File: src/rtl/peak_tracker_16b_if.sv
// Sample/result handshake bundle for peak_tracker_16b, including the operand
// and result wires of the neighbouring comparator_16b.
interface peak_tracker_16b_if;
    logic        clr;
    logic        in_valid;
    logic        in_ready;
    logic [15:0] in_data;
    logic [15:0] cmp_a;
    logic [15:0] cmp_b;
    logic        cmp_gt;
    logic        cmp_eq;
    logic        cmp_lt;
    logic        out_valid;
    logic        out_ready;
    logic [15:0] out_max;
    logic [15:0] out_min;
    logic [7:0]  out_max_cnt;

    modport slave (
        input  clr, in_valid, in_data, cmp_gt, cmp_eq, cmp_lt, out_ready,
        output in_ready, cmp_a, cmp_b, out_valid, out_max, out_min, out_max_cnt
    );

    modport master (
        output clr, in_valid, in_data, cmp_gt, cmp_eq, cmp_lt, out_ready,
        input  in_ready, cmp_a, cmp_b, out_valid, out_max, out_min, out_max_cnt
    );
endinterface

File: src/rtl/peak_tracker_16b.sv
// Windowed max/min/max-count tracker; borrows an external comparator_16b for
// the max check and then the min check of every sample after the first.
//
// state   | meaning
// ACCEPT  | waiting for a sample (in_ready high)
// CMP_MAX | comparator sees samp vs max_r
// CMP_MIN | comparator sees samp vs min_r
// DONE    | window result presented until out_ready
module peak_tracker_16b #(
    parameter int unsigned WINDOW = 8
) (
    input  logic             clk,
    input  logic             rst_n,
    peak_tracker_16b_if.slave pt
);
    typedef enum logic [1:0] {ACCEPT, CMP_MAX, CMP_MIN, DONE} state_t;

    localparam logic [7:0] WIN = 8'(WINDOW);

    state_t      state_q, state_d;
    logic [15:0] samp_q, samp_d;
    logic [15:0] max_q, max_d;
    logic [15:0] min_q, min_d;
    logic [7:0]  max_cnt_q, max_cnt_d;
    logic [7:0]  cnt_q, cnt_d;
    logic [2:0]  cmp_res;

    assign cmp_res = {pt.cmp_gt, pt.cmp_eq, pt.cmp_lt};

    always_comb begin
        state_d   = state_q;
        samp_d    = samp_q;
        max_d     = max_q;
        min_d     = min_q;
        max_cnt_d = max_cnt_q;
        cnt_d     = cnt_q;
        if (pt.clr) begin
            // Everything else is left untouched; cnt == 0 forces a fresh window.
            cnt_d   = 8'd0;
            state_d = ACCEPT;
        end else begin
            case (state_q)
                ACCEPT: begin
                    if (pt.in_valid) begin
                        samp_d = pt.in_data;
                        if (cnt_q == 8'd0) begin
                            max_d     = pt.in_data;
                            min_d     = pt.in_data;
                            max_cnt_d = 8'd1;
                            cnt_d     = 8'd1;
                            state_d   = (WIN == 8'd1) ? DONE : ACCEPT;
                        end else begin
                            cnt_d   = cnt_q + 8'd1;
                            state_d = CMP_MAX;
                        end
                    end
                end
                CMP_MAX: begin
                    case (cmp_res)
                        3'b100: begin
                            max_d     = samp_q;
                            max_cnt_d = 8'd1;
                        end
                        3'b010: begin
                            if (max_cnt_q != 8'hFF) max_cnt_d = max_cnt_q + 8'd1;
                        end
                        default: ;
                    endcase
                    state_d = CMP_MIN;
                end
                CMP_MIN: begin
                    if (cmp_res == 3'b001) min_d = samp_q;
                    state_d = (cnt_q == WIN) ? DONE : ACCEPT;
                end
                DONE: begin
                    if (pt.out_ready) begin
                        cnt_d   = 8'd0;
                        state_d = ACCEPT;
                    end
                end
                default: state_d = ACCEPT;
            endcase
        end
    end

    always_ff @(posedge clk or negedge rst_n) begin
        if (!rst_n) begin
            state_q   <= ACCEPT;
            samp_q    <= 16'd0;
            max_q     <= 16'd0;
            min_q     <= 16'd0;
            max_cnt_q <= 8'd0;
            cnt_q     <= 8'd0;
        end else begin
            state_q   <= state_d;
            samp_q    <= samp_d;
            max_q     <= max_d;
            min_q     <= min_d;
            max_cnt_q <= max_cnt_d;
            cnt_q     <= cnt_d;
        end
    end

    assign pt.in_ready    = (state_q == ACCEPT);
    assign pt.out_valid   = (state_q == DONE);
    assign pt.cmp_a       = samp_q;
    assign pt.cmp_b       = (state_q == CMP_MIN) ? min_q : max_q;
    assign pt.out_max     = max_q;
    assign pt.out_min     = min_q;
    assign pt.out_max_cnt = max_cnt_q;
endmodule
File: src/flat_wrapper.sv
// flat-port wrapper written by rule: the top's interface ports become plain ports
module peak_tracker_16b_flat 
#(
    parameter int unsigned WINDOW = 8
)
  (clk, rst_n, pt_clr, pt_in_valid, pt_in_data, pt_cmp_gt, pt_cmp_eq, pt_cmp_lt, pt_out_ready, pt_in_ready, pt_cmp_a, pt_cmp_b, pt_out_valid, pt_out_max, pt_out_min, pt_out_max_cnt);
  peak_tracker_16b_if pt_i ();
  input  logic clk;
  input  logic rst_n;
  input wire logic [$bits(pt_i.clr)-1:0] pt_clr;
  input wire logic [$bits(pt_i.in_valid)-1:0] pt_in_valid;
  input wire logic [$bits(pt_i.in_data)-1:0] pt_in_data;
  input wire logic [$bits(pt_i.cmp_gt)-1:0] pt_cmp_gt;
  input wire logic [$bits(pt_i.cmp_eq)-1:0] pt_cmp_eq;
  input wire logic [$bits(pt_i.cmp_lt)-1:0] pt_cmp_lt;
  input wire logic [$bits(pt_i.out_ready)-1:0] pt_out_ready;
  output wire logic [$bits(pt_i.in_ready)-1:0] pt_in_ready;
  output wire logic [$bits(pt_i.cmp_a)-1:0] pt_cmp_a;
  output wire logic [$bits(pt_i.cmp_b)-1:0] pt_cmp_b;
  output wire logic [$bits(pt_i.out_valid)-1:0] pt_out_valid;
  output wire logic [$bits(pt_i.out_max)-1:0] pt_out_max;
  output wire logic [$bits(pt_i.out_min)-1:0] pt_out_min;
  output wire logic [$bits(pt_i.out_max_cnt)-1:0] pt_out_max_cnt;
  assign pt_i.clr = pt_clr;
  assign pt_i.in_valid = pt_in_valid;
  assign pt_i.in_data = pt_in_data;
  assign pt_i.cmp_gt = pt_cmp_gt;
  assign pt_i.cmp_eq = pt_cmp_eq;
  assign pt_i.cmp_lt = pt_cmp_lt;
  assign pt_i.out_ready = pt_out_ready;
  assign pt_in_ready = pt_i.in_ready;
  assign pt_cmp_a = pt_i.cmp_a;
  assign pt_cmp_b = pt_i.cmp_b;
  assign pt_out_valid = pt_i.out_valid;
  assign pt_out_max = pt_i.out_max;
  assign pt_out_min = pt_i.out_min;
  assign pt_out_max_cnt = pt_i.out_max_cnt;
  peak_tracker_16b #(.WINDOW(WINDOW)) u_core (.clk(clk), .rst_n(rst_n), .pt(pt_i));
endmodule
File: config.mk
export PLATFORM = asap7
export DESIGN_NAME = peak_tracker_16b_flat
export DESIGN_NICKNAME = d
export VERILOG_FILES = /design/src/rtl/peak_tracker_16b_if.sv /design/src/rtl/peak_tracker_16b.sv /design/src/flat_wrapper.sv
export SDC_FILE = /design/constraint.sdc
export NUM_CORES = 1
export LEC_CHECK = 0
export ABC_AREA = 1
export BUFFER_PORTS_ARGS = -buffer_cell BUFx2_ASAP7_75t_R
export CORE_UTILIZATION = 56
export CORNER = BC
export DETAILED_ROUTE_END_ITERATION = 10
export GPL_ROUTABILITY_DRIVEN = 0
export PLACE_DENSITY = 0.91
export SLEW_MARGIN = 20
export SYNTH_ARGS = -nofsm -noshare
export SYNTH_HDL_FRONTEND = slang
export SYNTH_SLANG_ARGS = --single-unit
File: constraint.sdc
# times in ps, capacitances in fF
create_clock -name clk -period 220 [get_ports clk]
set_input_delay 44 -clock clk [delete_from_list [all_inputs] [get_ports clk]]
set_output_delay 44 -clock clk [all_outputs]
set_load 1 [all_outputs]
==> flow_metrics.env, run 1 <==
export IMPL_outcome="complete, but fails checks"
export IMPL_violations="negative setup slack"
export IMPL_total_power_w=0.002308
export IMPL_synth_top_cell_area_share=0.4012
export IMPL_final_antenna_net_count=0
export IMPL_crit_fanout=7
export IMPL_dp_hpwl_microns=949.4
export IMPL_dr_pass1_iters=4
export IMPL_critPathRequiredTime_ps=176
export IMPL_slew_viol_final=0
export IMPL_die_height_microns=12.55
export IMPL_leakage_nw=37.87
export IMPL_final_common_cell="BUFx2"
export IMPL_core_area_sq_um=107.5
export IMPL_setup_slack_ps=-12.95
export IMPL_rsz0062_at_grt="yes"
export IMPL_fmax_mhz=4293
export IMPL_worstSetupPathType="flip-flop to output pin"
export IMPL_area_growth_synth_to_final_pct=23.03
export IMPL_m4_length_microns=151
export IMPL_setup_viol=16
export IMPL_critPathLaunchType="flip-flop"
export IMPL_avgSynthCellArea_sq_um=0.1267
export IMPL_routedWlPerCell_microns=1.674
export IMPL_grt_pass1_wl_microns=2101
export IMPL_synth_warnings=1
export IMPL_overflow=0
export IMPL_synthFlopType="DFFASRHQNx1"
export IMPL_cts_buffers=9
export IMPL_drt_total_wl_microns=1254
export IMPL_numPortBuffers=97
export IMPL_ios=98
export IMPL_cts_root_buf="BUFx2"
export IMPL_rr_worst_depth=8
export IMPL_clk_pin_slew_ps=28
export IMPL_dr_total_vias=4724
export IMPL_cts_tree="built"
export IMPL_cp_end_kind="output pin"
export IMPL_cts_sinks=66
export IMPL_worst_pin_slew_ps=98.59
export IMPL_drc=0
export IMPL_dr_wl_m3_microns=641
export IMPL_n_fill_cell=529
export IMPL_insertion_delay_ps=48
export IMPL_hold_violations=0
export IMPL_fin_nets=692
export IMPL_final_cell_mix="BUFx2 (96), INVx1 (84), AO21x1 (72)"
export IMPL_max_slew_margin=0.6919
export IMPL_drt_m2_wl_microns=424
export IMPL_drt_iter0_markers=96
export IMPL_die_w_microns=12.55
export IMPL_layout_drive_gt1_share=0.2526
export IMPL_yosysSeqAreaShare=0.4012
export IMPL_cts_hold_buffers=0
export IMPL_rows=38
export IMPL_synth_seq_cells=66
export IMPL_grt_pass1_vias=4409
export IMPL_reg2reg_slack_ps=7
export IMPL_yosys_area_top_type="DFFASRHQNx1"
export IMPL_ys_types=27
export IMPL_min_path_type="input port to asynchronous set/reset pin"
export IMPL_async_flop_share=1.000
export IMPL_gr_usage_all_layers=0.1001
export IMPL_synthTopCellsByArea="DFFASRHQNx1 (40%), OAI21x1 (10%), AO21x1 (10%)"
export IMPL_vdd_drop_max_mv=13.88
export IMPL_ctsHtreeMaxLevel=3
export IMPL_skew_ps=4.697
export IMPL_clk_path_buf_depth=2
export IMPL_drt_vias_per_instance=6.307
export IMPL_syn_inst=492
export IMPL_powerDensity_nw_per_um2=30080
export IMPL_num_antenna_cells=0
export IMPL_worstPathArrival_ps=189
export IMPL_die_area_sq_um=157.6
export IMPL_finalCritPeriodShare=1.059
export IMPL_syn_cell_area_sq_um=62.36
export IMPL_grt_max_degree=34
export IMPL_fin_crit_ps=232.9
export IMPL_initial_core_util=0.5802
export IMPL_max_cap_violations=0
export IMPL_finalCoreUtilization=0.7138
## layer usage
layer / GRT usage / vias up / share of wire
M1: - / 1823 / -
M2: 0.2243 / 2495 / 0.34
M5: 0.02621 / 0 / 0.029
M3: 0.2049 / 353 / 0.51
M6: 0 / 0 / 0
M4: 0.03427 / 53 / 0.12
M7: 0 / - / 0
## power by group
part,internal [W],switching (W),total (W)
sequential,0.000633,0.000172,0.000805
clock,0.0000928,0.000180,0.000272
combinational,0.000570,0.000661,0.00123
total,0.00130,0.00101,0.00231
## repair_timing
action / CTS / global route
endpoints found under the setup margin: 16 / 32
setup buffers: 6 / 2
cloned: 4 / 0
gates resized for setup: 25 / 7
## through the flow
step / cells / setup TNS, ps / hold slack [ps] / worst slack (ps) / instance area (sq um)
3_3_place_gp: 721 / 0 / 38.09 / 24.29 / 73.42
2_1_floorplan: 557 / 0 / 27.10 / 8.311 / 65.20
5_1_grt: 749 / -309.9 / 4.763 / -20.55 / 76.72
3_5_place_dp: 721 / 0 / 38.06 / 17.02 / 73.42
4_1_cts: 747 / -189.7 / 7.849 / -12.60 / 76.30
6_report: 749 / -190.4 / 6.077 / -12.95 / 76.72
## synth_stat cells, types with 2 or more instances
cell          n
AND2x2        8
AND2x4        3
AND3x1       21
AO21x1       72
AOI21x1       5
BUFx12f       2
BUFx2        11
BUFx3         5
BUFx6f        3
DFFASRHQNx1  66
INVx1        85
INVx2         2
NAND2x1      58
NAND2x2       3
NAND3x1       5
NOR2x1       67
NOR2x2        3
NOR3x1        3
OAI21x1      56
XOR2x2        7
## final timing paths
kind	from	to
max	u_core.state_q[0]	pt_cmp_b[4]
min	rst_n	u_core.pt.out_max[14]
max reg2reg	u_core.state_q[0]	u_core.pt.out_min[15]
min reg2reg	u_core.pt.out_min[2]	u_core.pt.out_min[2]
max in group asynchronous	rst_n	u_core.pt.out_max[2]
min in group clk	pt_in_data[0]	u_core.pt.cmp_a[0]
## cell families after synthesis
group,count (synthesis),synth area share
buf+inv,110,0.1003
xor+xnor,7,0.01800
compound gates,134,0.2174
other cells,1,0.0007014
flops,66,0.4012
simple gates,174,0.2623
## worst max-delay path, stage by stage (launching register included)
cell and delay (ps):
DFFASRHQNx1 49, INVx2 11, NOR2x2 22, BUFx6f 21, NOR2x1 7, AO21x1 17
BUFx3 13
## sequential cells by signal (all words and copies together) (netlist names)
register and count:
u_core.cnt_q 8, u_core.pt.cmp_a 16, u_core.pt.out_max 16, u_core.pt.out_max_cnt 8
u_core.pt.out_min 16, u_core.state_q 2
## final cells by class
type	instances	area, sq um	share of cell area
multi-input cells	315	31.33	0.4084
flip-flops and latches	66	25.02	0.3261
repair buffers	122	9.987	0.1302
inverters	88	3.951	0.05150
tie cells	66	2.887	0.03763
well taps	76	2.216	0.02889
clock buffers	10	0.8311	0.01083
clock inverters	6	0.4957	0.006461
Power figures use the tool's default switching activity.
==> run 2: changes to the inputs <==
Settings changed: BUFFER_PORTS_ARGS -buffer_cell BUFx2_ASAP7_75t_R to -buffer_cell BUFx4_ASAP7_75t_R, SLEW_MARGIN 20 to 10.
Clock period 220 ps to 250 ps, I/O delays scaled along.
==> run 2 against run 1 <==
  * Non-clock buffer count down 17
  * The run now ends clean
  * Flip-flop and latch count unchanged
  * Routed wire length down 3.0%
  * Utilization up 0.76 points
  * Sequential power down 12%
  * Via count down 2.2%
  * Worst hold slack better by 13 ps
  * Highest routed layer unchanged
  * First-iteration DRC count up 28%
==> flow_metrics.env, run 2 (synthesis results as in run 1) <==
export IMPL_outcome="completed"
export IMPL_seqPwrFrac=0.331
export IMPL_gr_usage_all_layers=0.09589
export IMPL_crit_path_max_incr_delay_ps=48
export IMPL_cp_end_kind="output pin"
export IMPL_clk_pin_slew_ps=25
export IMPL_die_w_microns=12.55
export IMPL_fmax_mhz=4106
export IMPL_dp_slack_ps=42.53
export IMPL_num_antenna_cells=0
export IMPL_worst_pin_slew_ps=121.7
export IMPL_dr_pass1_iters=3
export IMPL_routedWlPerCell_microns=1.661
export IMPL_vdd_drop_max_mv=11.46
export IMPL_critPathLaunchType="flip-flop"
export IMPL_fin_nets=675
export IMPL_cts_tree="built"
export IMPL_grt_max_degree=67
export IMPL_cts_hold_buffers=0
export IMPL_insertion_delay_ps=47
export IMPL_whs_ps=18.69
export IMPL_die_area_sq_um=157.6
export IMPL_worstPathArrival_ps=194
export IMPL_switching_share=0.4051
export IMPL_grt_pass1_vias=4404
export IMPL_hold_violations=0
export IMPL_final_cell_mix="BUFx4 (97), INVx1 (84), AO21x1 (72)"
export IMPL_grt_pass1_wl_microns=2021
export IMPL_dr_total_vias=4622
export IMPL_p_int_w=0.001270
export IMPL_worstSetupPathType="flip-flop to output pin"
export IMPL_layout_drive_gt1_share=0.2287
export IMPL_area_growth_synth_to_final_pct=24.34
export IMPL_leakage_nw=38.11
export IMPL_fin_crit_ps=243.5
export IMPL_power_frac_comb=0.543
export IMPL_crit_fanout=13
export IMPL_finalCoreUtilization=0.7214
export IMPL_drc=0
export IMPL_pwr_share_clk=0.127
export IMPL_setup_slack_ps=6.481
export IMPL_numPortBuffers=97
export IMPL_n_fill_cell=526
export IMPL_skew_ps=4.405
export IMPL_drt_vias_per_instance=6.314
export IMPL_core_area_sq_um=107.5
export IMPL_cts_buffers=9
export IMPL_min_path_type="input port to asynchronous set/reset pin"
export IMPL_initial_core_util=0.5802
export IMPL_setup_viol=0
export IMPL_clk_path_buf_depth=2
export IMPL_finalCritPeriodShare=0.9741
export IMPL_stdcell_count=732
export IMPL_die_height_microns=12.55
export IMPL_powerDensity_nw_per_um2=27530
export IMPL_rows=38
export IMPL_ctsHtreeMaxLevel=3
export IMPL_max_slew_margin=0.6198
export IMPL_slew_viol_final=0
export IMPL_final_antenna_net_count=0
export IMPL_drt_iter0_markers=123
export IMPL_cts_root_buf="BUFx2"
export IMPL_total_power_w=0.002135
export IMPL_dp_hpwl_microns=912
export IMPL_cts_sinks=66
export IMPL_switchingPower_w=0.0008647
export IMPL_critPathRequiredTime_ps=200
export IMPL_path_cells="INVx2 -> NOR2x2 -> BUFx12 -> NOR2x1 -> AO21x1 -> BUFx4"
export IMPL_dp_cells=713
export IMPL_slowest_stage="DFFASRHQNx1"
export IMPL_drt_total_wl_microns=1216
export IMPL_overflow=0
export IMPL_ios=98
export IMPL_final_common_cell="BUFx4"
export IMPL_max_cap_violations=0
-- run 2: power by group through the flow --
stage	clock network, W	logic, W	registers, W
2_1_floorplan	0	0.000766	0.000701
3_3_place_gp	0	0.00113	0.000713
3_5_place_dp	0	0.00115	0.000718
4_1_cts	0.000271	0.00116	0.000706
5_1_grt	0.000285	0.00122	0.000717
6_report	0.000270	0.00116	0.000706
-- run 2: metal layers --
| metal | part of all wire | track usage | wire (microns) | vias up |
|---|---|---|---|---|
| M5 | 0.029 | 0.02697 | 35 | 0 |
| M7 | 0 | 0 | 0 | - |
| M1 | - | - | - | 1789 |
| M6 | 0 | 0 | 0 | 0 |
| M2 | 0.35 | 0.2224 | 430 | 2432 |
| M3 | 0.49 | 0.1898 | 597 | 348 |
| M4 | 0.13 | 0.03180 | 152 | 53 |
-- run 2: final timing paths --
kind | depth (start not counted) | end | slack, ps | start
max | 6 | pt_cmp_b[6] | 6 | u_core.state_q[0]
min | 1 | u_core.pt.out_min[14] | 19 | rst_n
max reg2reg | 7 | u_core.pt.out_max[2] | 25 | u_core.cnt_q[0]
min reg2reg | 1 | u_core.pt.out_min[15] | 38 | u_core.pt.out_min[15]
max in group asynchronous | 1 | u_core.pt.out_max_cnt[6] | 198 | rst_n
min in group clk | 3 | u_core.pt.cmp_a[6] | 29 | pt_in_data[6]
-- run 2: area by class of cell --
class                           instances  area, sq um  area share
Clock buffer                           13        1.312     0.01692
Sequential cell                        66        25.02      0.3227
Multi-Input combinational cell        315        31.10      0.4011
Tie cell                               66        2.887     0.03723
Tap cell                               76        2.216     0.02858
Timing Repair Buffer                  105        10.80      0.1393
Clock inverter                          3       0.2479    0.003197
Inverter                               88        3.951     0.05096
-- run 2: what timing repair did --
| action | in CTS | in global routing |
|---|---|---|
| resized for setup | 5 | 2 |
| cloned | 1 | 1 |
| setup endpoints to repair | 16 | 16 |
| setup buffers | 0 | 1 |
-- run 2: critical path, delay by kind of cell, from the launching register on --
kind	cells	cell delay (ps)
AND/OR/NAND/NOR	2	23
AO/OA/AOI/OAI	1	17
flip-flops	1	48
buffers and inverters	3	51
-- run 2: per-stage QoR --
step	setup TNS, ps	area [sq um]
floorplan	0	65.20
global placement	0	75.50
finish	0	77.54
detailed placement	0	75.50
CTS	0	77.27
global route	-1.724	77.54
==> run 3: changes to the inputs <==
Settings changed: CELL_PAD_IN_SITES_DETAIL_PLACEMENT from default to 1, CELL_PAD_IN_SITES_GLOBAL_PLACEMENT from default to 1, CORE_UTILIZATION 56 to 44, PLACE_DENSITY 0.91 to 0.92.
==> run 3 against run 2 <==
  * Routed wire length increased by 15%
  * Combinational power about the same
  * Clock-buffer cell count decreased by 1
  * Worst setup slack improved by 1.5 ps
  * Power increased by 3.9%
  * Flip-flop and latch count unchanged
  * Register-to-register slack got worse by 2 ps
  * Global-route usage decreased by 0.41 points
  * Design area increased by 1.2%
  * Utilization decreased by 15 points
  * Via count increased by 0.45%
  * Critical path depth decreased by 1
  * Critical path type unchanged
==> flow_metrics.env, run 3 (synthesis results as in run 1) <==
export IMPL_r2r_start="u_core.cnt_q[0]"
export IMPL_fin_nets=677
export IMPL_finalCritPeriodShare=0.9680
export IMPL_crit_fanout=23
export IMPL_grt_pass1_wl_microns=2298
export IMPL_worstPathArrival_ps=192
export IMPL_worstSetupPathType="flip-flop to output pin"
export IMPL_grt_max_degree=67
export IMPL_finalCoreUtilization=0.5716
export IMPL_m4_length_microns=116
export IMPL_clk_path_buf_depth=2
export IMPL_leakage_nw=38.97
export IMPL_outcome="completed"
export IMPL_slew_viol_final=0
export IMPL_cp_end_kind="output pin"
export IMPL_vdd_drop_max_mv=7.923
export IMPL_dp_slack_ps=38.16
export IMPL_fin_crit_ps=242.0
export IMPL_max_slew_margin=0.5380
export IMPL_multi_input_area_sq_um=31.10
export IMPL_dr_wl_m3_microns=739
export IMPL_cts_root_buf="BUFx4"
export IMPL_final_antenna_net_count=0
export IMPL_dp_hpwl_microns=1053
export IMPL_skew_ps=2.652
export IMPL_initial_core_util=0.4542
export IMPL_powerDensity_nw_per_um2=28260
export IMPL_n_fill_cell=1057
export IMPL_reg2reg_to="u_core.pt.out_min[5]"
export IMPL_drt_m2_wl_microns=505
export IMPL_core_area_sq_um=137.3
export IMPL_drt_iter0_markers=94
export IMPL_cts_buffers=9
export IMPL_clk_pin_slew_ps=17
export IMPL_regArea_sq_um=25.02
export IMPL_highest_layer="M5"
export IMPL_insertion_delay_ps=47
export IMPL_drt_total_wl_microns=1400
export IMPL_drt_vias_per_instance=6.241
export IMPL_die_height_microns=13.90
export IMPL_min_path_type="input port to asynchronous set/reset pin"
export IMPL_dr_pass1_iters=3
export IMPL_cts_hold_buffers=0
export IMPL_final_cell_mix="BUFx4 (106), INVx1 (84), AO21x1 (72)"
export IMPL_layout_drive_gt1_share=0.2310
export IMPL_rr_worst_depth=7
export IMPL_max_cap_violations=0
export IMPL_fin_tns_setup_ps=0
export IMPL_critPathRequiredTime_ps=200
export IMPL_gr_usage_all_layers=0.09179
export IMPL_numPortBuffers=97
export IMPL_rows=43
export IMPL_setup_slack_ps=8.008
export IMPL_cts_tree="built"
export IMPL_total_power_w=0.002218
export IMPL_area_growth_synth_to_final_pct=25.86
export IMPL_worst_pin_slew_ps=147.9
export IMPL_whs_ps=14.50
export IMPL_fmax_mhz=4132
export IMPL_ios=98
export IMPL_critPathLaunchType="flip-flop"
export IMPL_ctsHtreeMaxLevel=3
export IMPL_routedWlPerCell_microns=1.882
export IMPL_overflow=0
export IMPL_cts_sinks=66
export IMPL_grt_pass1_vias=4699
export IMPL_dr_total_vias=4643
export IMPL_final_common_cell="BUFx4"
export IMPL_reg2reg_slack_ps=24
export IMPL_die_area_sq_um=193.3
export IMPL_setup_viol=0
export IMPL_die_w_microns=13.90
export IMPL_hold_violations=0
export IMPL_drc=0
export IMPL_num_antenna_cells=0
-- run 3: cell count changes in the layout (fill, tap and decap cells not counted), moves of 2 or more --
cell	delta
BUFx2	-10
BUFx4	+9
BUFx6f	+2
BUFx8	-2
INVx5	+2
-- run 3: routing by layer --
metal | GRT usage | vias to the layer above
M1 | - | 1793
M2 | 0.1970 | 2554
M3 | 0.2022 | 243
M4 | 0.02298 | 53
M5 | 0.02290 | 0
M6 | 0 | 0
M7 | 0 | -
-- run 3: final cells by class --
class / instances / share of cell area
repair buffers: 107 / 0.1406
clock buffers: 12 / 0.02062
well taps: 86 / 0.03195
multi-input cells: 315 / 0.3962
clock inverters: 4 / 0.004644
flip-flops and latches: 66 / 0.3188
inverters: 88 / 0.05034
tie cells: 66 / 0.03678
-- run 3: worst max path at each step --
stage	startpoint	to
after floorplan	u_core.state_q[0]	pt_cmp_b[10]
after global placement	u_core.cnt_q[0]	u_core.pt.out_max[4]
after detailed placement	u_core.cnt_q[0]	u_core.pt.out_max[2]
after CTS	u_core.state_q[0]	pt_cmp_b[8]
after global routing	u_core.state_q[0]	pt_cmp_b[15]
final	u_core.state_q[0]	pt_cmp_b[15]
-- run 3: power breakdown --
part | switching (W) | internal [W] | leakage (nW) | total (W)
sequential | 0.000151 | 0.000559 | 7.33 | 0.000710
combinational | 0.000577 | 0.000594 | 30.0 | 0.00117
clock | 0.000160 | 0.000177 | 1.65 | 0.000337
-- run 3: stage by stage --
stage                     instance area [sq um]  instances
final                                     78.48        744
after global routing                      78.48        744
after detailed placement                  75.87        724
after CTS                                 78.35        743
after floorplan                           65.20        557
after global placement                    75.87        724
-- run 3: worst max-delay path, stage by stage, from the launching register on --
cell	delay [ps]
DFFASRHQNx1	47
INVx2	15
NOR2x2	17
BUFx6f	26
AO21x1	19
BUFx4	18
-- run 3: what timing repair did --
item	CTS	global route
gates cloned	3	0
setup buffers	0	1
resized for setup	8	2
setup endpoints to repair	14	8
